`config.mk`:
```
export PLATFORM = ihp-sg13g2
export DESIGN_NAME = dcache_flush_ctrl
export DESIGN_NICKNAME = d
export VERILOG_FILES = /design/src/rtl/dcache_pkg.sv /design/src/rtl/dcache_flush_ctrl.sv
export SDC_FILE = /design/constraint.sdc
export NUM_CORES = 1
export LEC_CHECK = 0
export ABC_AREA = 1
export BUFFER_PORTS_ARGS = -buffer_cell sg13g2_buf_2
export CORE_ASPECT_RATIO = 0.75
export CORE_UTILIZATION = 51
export DETAILED_ROUTE_END_ITERATION = 6
export GPL_ROUTABILITY_DRIVEN = 0
export PLACE_DENSITY_LB_ADDON = 0.12
export SLEW_MARGIN = 25
export SYNTH_ARGS = -nofsm -noshare
export SYNTH_HDL_FRONTEND = slang
export SYNTH_SLANG_ARGS = --single-unit
```
`constraint.sdc`:
```
create_clock -name clk -period 5.05 [get_ports clk]
set_input_delay 1.01 -clock clk [delete_from_list [all_inputs] [get_ports clk]]
set_output_delay 1.01 -clock clk [all_outputs]
set_load 0.05 [all_outputs]
```
`src/rtl/dcache_pkg.sv`:
```
// Shared definitions for the dcache line-transfer controller.
// Holds the controller state encoding, default geometry and width helpers.
// No logic; imported by the controller and anything that decodes its state.
package dcache_pkg;

    // Default geometry: word width, memblock word address, line size, memory word address
    localparam int DC_DATABITS    = 32;
    localparam int DC_ADDRBITS    = 5;
    localparam int DC_LINEBITS    = 2;
    localparam int DC_MEMADDRBITS = 30;

    // Controller states
    typedef enum logic [2:0] {
        ST_IDLE     = 3'd0,
        ST_WB_RD    = 3'd1,
        ST_WB_WR    = 3'd2,
        ST_FILL_REQ = 3'd3,
        ST_FILL_WR  = 3'd4,
        ST_DONE     = 3'd5
    } state_t;

    // Words per cache line
    function automatic int line_words(input int linebits);
        return 1 << linebits;
    endfunction

    // Width of a memory line address (memory word address minus the word-in-line bits)
    function automatic int mem_line_bits(input int memaddrbits, input int linebits);
        return memaddrbits - linebits;
    endfunction

    // Width of a cache line index
    function automatic int line_idx_bits(input int addrbits, input int linebits);
        return addrbits - linebits;
    endfunction

endpackage

```
`src/rtl/dcache_flush_ctrl.sv`:
```
// Copies one cache line memblock->memory (writeback), memory->memblock (fill), or both.
// Latency: 2 cycles per word per direction with zero-wait memory, +1 per memory wait cycle.
// Backpressure: holds mem_req with stable address/data until mem_ack; start only taken in IDLE.
module dcache_flush_ctrl
    import dcache_pkg::*;
#(
    parameter int DATABITS    = DC_DATABITS,
    parameter int ADDRBITS    = DC_ADDRBITS,
    parameter int LINEBITS    = DC_LINEBITS,
    parameter int MEMADDRBITS = DC_MEMADDRBITS
) (
    input  logic                                        clk,
    input  logic                                        reset,
    input  logic                                        start,
    input  logic                                        do_wb,
    input  logic                                        do_fill,
    input  logic [line_idx_bits(ADDRBITS, LINEBITS)-1:0]    line_idx,
    input  logic [mem_line_bits(MEMADDRBITS, LINEBITS)-1:0] wb_line,
    input  logic [mem_line_bits(MEMADDRBITS, LINEBITS)-1:0] fill_line,
    output logic                                        busy,
    output logic                                        done,
    output logic                                        flush_mode,
    output logic [ADDRBITS-1:0]                         flush_addr,
    output logic [DATABITS-1:0]                         flush_in,
    output logic                                        flush_we,
    input  logic [DATABITS-1:0]                         cache_rdata,
    output logic                                        mem_req,
    output logic                                        mem_we,
    output logic [MEMADDRBITS-1:0]                      mem_addr,
    output logic [DATABITS-1:0]                         mem_wdata,
    input  logic                                        mem_ack,
    input  logic [DATABITS-1:0]                         mem_rdata
);

    localparam int IDXBITS   = line_idx_bits(ADDRBITS, LINEBITS);
    localparam int MLBITS    = mem_line_bits(MEMADDRBITS, LINEBITS);
    localparam int LINEWORDS = line_words(LINEBITS);
    localparam logic [LINEBITS-1:0] LAST_WORD = LINEBITS'(LINEWORDS - 1);

    state_t                state, state_n;
    logic [LINEBITS-1:0]   word_cnt, word_cnt_n;
    logic [IDXBITS-1:0]    idx_q, idx_n;
    logic [MLBITS-1:0]     wb_line_q, wb_line_n;
    logic [MLBITS-1:0]     fill_line_q, fill_line_n;
    logic                  do_fill_q, do_fill_n;
    logic [DATABITS-1:0]   flush_in_n;
    logic                  mode_n;
    logic                  wr_first;
    logic [DATABITS-1:0]   wdata_q;

    // Next-state, word counter and command latch decisions
    always_comb begin
        state_n     = state;
        word_cnt_n  = word_cnt;
        idx_n       = idx_q;
        wb_line_n   = wb_line_q;
        fill_line_n = fill_line_q;
        do_fill_n   = do_fill_q;
        flush_in_n  = flush_in;
        case (state)
            ST_IDLE: begin
                if (start) begin
                    idx_n       = line_idx;
                    wb_line_n   = wb_line;
                    fill_line_n = fill_line;
                    do_fill_n   = do_fill;
                    word_cnt_n  = '0;
                    if (do_wb)
                        state_n = ST_WB_RD;
                    else if (do_fill)
                        state_n = ST_FILL_REQ;
                    else
                        state_n = ST_DONE;
                end
            end
            // One cycle for the memblock read to come back
            ST_WB_RD: state_n = ST_WB_WR;
            ST_WB_WR: begin
                if (mem_ack) begin
                    word_cnt_n = word_cnt + LINEBITS'(1);
                    if (word_cnt == LAST_WORD)
                        state_n = do_fill_q ? ST_FILL_REQ : ST_DONE;
                    else
                        state_n = ST_WB_RD;
                end
            end
            ST_FILL_REQ: begin
                if (mem_ack) begin
                    flush_in_n = mem_rdata;
                    state_n    = ST_FILL_WR;
                end
            end
            ST_FILL_WR: begin
                word_cnt_n = word_cnt + LINEBITS'(1);
                state_n    = (word_cnt == LAST_WORD) ? ST_DONE : ST_FILL_REQ;
            end
            ST_DONE: state_n = ST_IDLE;
            default: state_n = ST_IDLE;
        endcase
        mode_n = (state_n != ST_IDLE) && (state_n != ST_DONE);
    end

    // State, latches and registered outputs, all derived from the next state
    always_ff @(posedge clk or posedge reset) begin
        if (reset) begin
            state       <= ST_IDLE;
            word_cnt    <= '0;
            idx_q       <= '0;
            wb_line_q   <= '0;
            fill_line_q <= '0;
            do_fill_q   <= 1'b0;
            wr_first    <= 1'b0;
            wdata_q     <= '0;
            busy        <= 1'b0;
            done        <= 1'b0;
            flush_mode  <= 1'b0;
            flush_addr  <= '0;
            flush_in    <= '0;
            flush_we    <= 1'b0;
            mem_req     <= 1'b0;
            mem_we      <= 1'b0;
            mem_addr    <= '0;
        end else begin
            state       <= state_n;
            word_cnt    <= word_cnt_n;
            idx_q       <= idx_n;
            wb_line_q   <= wb_line_n;
            fill_line_q <= fill_line_n;
            do_fill_q   <= do_fill_n;
            flush_in    <= flush_in_n;
            busy        <= (state_n != ST_IDLE);
            done        <= (state_n == ST_DONE);
            flush_mode  <= mode_n;
            flush_addr  <= mode_n ? {idx_n, word_cnt_n} : '0;
            flush_we    <= (state_n == ST_FILL_WR);
            mem_req     <= (state_n == ST_WB_WR) || (state_n == ST_FILL_REQ);
            mem_we      <= (state_n == ST_WB_WR);
            if (state_n == ST_WB_WR)
                mem_addr <= {wb_line_n, word_cnt_n};
            else if (state_n == ST_FILL_REQ)
                mem_addr <= {fill_line_n, word_cnt_n};
            else
                mem_addr <= '0;
            // Marks the first WB_WR cycle, when the read data is on cache_rdata
            wr_first    <= (state_n == ST_WB_WR) && (state != ST_WB_WR);
            if (wr_first)
                wdata_q <= cache_rdata;
        end
    end

    // Read data is live only in the first WB_WR cycle; the captured copy holds it through waits
    assign mem_wdata = wr_first ? cache_rdata : wdata_q;

endmodule

```
==> impl_metrics.csv <==
group,metric,value,unit
critical_path,worst_path_max_delay_cell,"buf_1",
routing,vias,4594,
routing,routed_wl,25130,um
power,p_leak,0.6247,uW
status,violations,"max-fanout violations",
timing,fin_crit_sh,54.36,%
clock_tree,clk_latency,0.36,ns
floorplan,die-area,0.03637,mm2
logic_synthesis,synth_cell_type_count,24,
routing,dr.first_iter.drc_count,214,
clock_tree,clk_path_buf_depth,3,
clock_tree,cts.sinks,170,
power,worst_ir_drop_vdd,6469,uV
timing,drv_fanout,1,
critical_path,required,4.04,ns
global_route,grt_overflow_total,0,
routing,route.metal3.wl,12310,um
clock_tree,h-tree-depth,5,
logic_synthesis,synth_area_leader_cell,"dfrbpq_1",
timing,fin_worst_hold_slack,0.3155,ns
clock_tree,clk_pin_slew,0.03,ns
global_route,grtUsagemetal4,0,%
layout,drive_gt1_share,36.58,%
logic_synthesis,synth_area,0.01232,mm2
critical_path,path_depth,5,
layout,final_common_cell,"buf_2",
global_route,grt_max_degree,17,
layout,most-common-layout-cells,"233 x buf_2, 170 x dfrbpq_1, 120 x mux2_1",
clock_tree,numCtsBuffers,49,
routing,wl_metal2,12630,um
layout,diodes,0,
timing,slew_headroom,83.11,%
place,dp.cells,742,
timing,finalClockSkew,0.007737,ns
critical_path,critical_path_buf_inv_count,4,
global_route,track_usage,9.161,%
critical_path,critPathMaxFanout,8,
routing,firstDrtPassIters,4,
critical_path,cp_cell_sequence,"buf_1 > buf_1 > buf_1 > mux2_1 > buf_2",
timing,period_needed,2.745,ns
power,power.total,6178,uW
timing,tightest_slew,0.4234,ns
floorplan,die_h,169.6,um
routing,wl_per_cell,31.37,um
place,hpwlAfterDp,19820,um
floorplan,start_util,52.00,%
critical_path,crit_path_end_kind,"output pin",
clock_tree,postCtsSetupBuffers,0,
floorplan,die_w,214.5,um
routing,wl_metal4,188,um
global_route,gr-usage-metal2,21.08,%
critical_path,critPathKind,"flop to output pin",
clock_tree,ctsHoldBuffers,0,
run,max_cap_viol_count,0,
floorplan,taps,0,
layout,finish.utilization,67.12,%
place,placement.io_buffers,233,
critical_path,slowest_delay,0.26,ns
timing,fmaxAchievable,364.3,MHz
floorplan,rows,35,
timing,rsz0062_at_grt,"no",
floorplan,pin_count,234,
global_route,antenna_found_initial,0,
floorplan,core,0.02369,mm2
clock_tree,cts-root-buf,"buf_8",
critical_path,cp-start-kind,"flop",
global_route,top_usage_layer,"Metal2",
logic_synthesis,yosysWarnings,1,
global_route,use_metal3,16.00,%
logic_synthesis,synth.area.top_cells,"dfrbpq_1 68%, mux2_1 18%, nand2_1 4.0%, nand3_1 2.6%, buf_8 2.3%",
critical_path,critPathTopFamily,"buffers and inverters",
clock_tree,cts_resized,0,
clock_tree,cts_tree,"done",
status,status,"complete, but fails checks",
global_route,grt_pass1_wl,37710,um
min_path,whs_path_depth,1,
critical_path,reg2reg_depth,9,
timing,setup-tns-final,0,ns
routing,drtAntennaViolNets,0,
global_route,grt_pass1_vias,5115,
timing,maxSlewViolCount,0,
critical_path,r2r_slack,3.15,ns
logic_synthesis,synth-seq-area-share,67.61,%
min_path,min_path_type,"flop to flop",
critical_path,arrival,1.74,ns
logic_synthesis,yosysTopAreaCellShare,67.61,%
layout,nets,922,
layout,areaGrowthSynthToFinish,29.08,%
layout,instances_no_fill,801,
routing,avgViaCountPerCell,5.735,
layout,fillerInstances,1057,
logic_synthesis,postSynthCellCount,480,
critical_path,cpMostUsedCell,"buf_1",
timing,final_hold_viol_count,0,
timing,finalSetupViolCount,0,
logic_synthesis,syn-num-nets,609,
logic_synthesis,avgSynthCellArea,25.66,um2
logic_synthesis,synth_seq_cells,170,
power,power_density,388.6,mW/mm2
routing,drc,0,
[area by class of cell]
type	instances	area (um2)	area share (%)
Timing Repair Buffer	288	2513	15.81
Sequential cell	170	8328	52.38
Clock buffer	49	1504	9.460
Inverter	18	105.2	0.6619
Clock inverter	10	54.43	0.3423
Multi-Input combinational cell	266	3395	21.35
[cells by family (layout without fill, tap and decap cells)]
group	Yosys count	count (layout)	synth area share, %
AOI/OAI and AO/OA	9	9	0.6923
buffers and inverters	44	365	4.831
muxes	120	120	17.68
DFF	170	170	67.61
and+or+nand+nor	137	137	9.191
[worst register-to-register path, delay by kind of cell, from the launching register on]
kind	cells	stage delay, ns
buf+inv	4	0.86
flops	1	0.24
mux	1	0.18
simple gates	4	0.51
[sequential cells by signal, indices dropped and copies added (netlist names)]
name / count
busy: 1
flush_we: 1
fill_line_q: 28
mem_we: 1
state: 2
do_fill_q: 1
mem_req: 1
flush_in: 32
mem_addr: 30
done: 1
wdata_q: 32
wr_first: 1
word_cnt: 2
wb_line_q: 28
flush_addr: 5
flush_mode: 1
idx_q: 3
[path summary, 6_finish.rpt]
kind	startpoint	endpoint
setup / recovery	wr_first$_DFF_PP0_	mem_wdata[28]
hold / removal	flush_in[28]$_DFFE_PP0P_	flush_in[28]$_DFFE_PP0P_
setup reg to reg	mem_req$_DFF_PP0_	mem_addr[6]$_DFF_PP0_
hold reg to reg	flush_in[28]$_DFFE_PP0P_	flush_in[28]$_DFFE_PP0P_
max in group asynchronous	reset	wb_line_q[22]$_DFF_PP0_
min in group asynchronous	reset	mem_addr[10]$_DFF_PP0_
[routing by layer]
metal | vias to the layer above | part of all wire, %
Metal5 | - | 0
Metal4 | 0 | 0.75
Metal2 | 2167 | 50
Metal3 | 35 | 49
Metal1 | 2392 | -
[where the power goes]
| group | total [uW] | internal, uW | switching [uW] |
|---|---|---|---|
| Clock | 1370 | 944 | 425 |
| Combinational | 1960 | 708 | 1250 |
| Sequential | 2850 | 2700 | 146 |
[metrics by stage]
stage	area (um2)	worst slack (ns)
after CTS	15900	2.287
after detailed placement	14340	2.428
after global placement	14340	2.482
after global routing	15900	2.190
after floorplan	12320	0.9422
final	15900	2.305
[synthesized netlist by cell type, drive strengths merged]
library cell and count:
dfrbpq 170, a21o 1, nand2 71, o21ai 6, buf 26, nor3 6
nor2b 7, mux2 120, nor4 1, a21oi 2, nand2b 6, nand3 35
nor2 11, inv 18
Power figures use the tool's default switching activity.
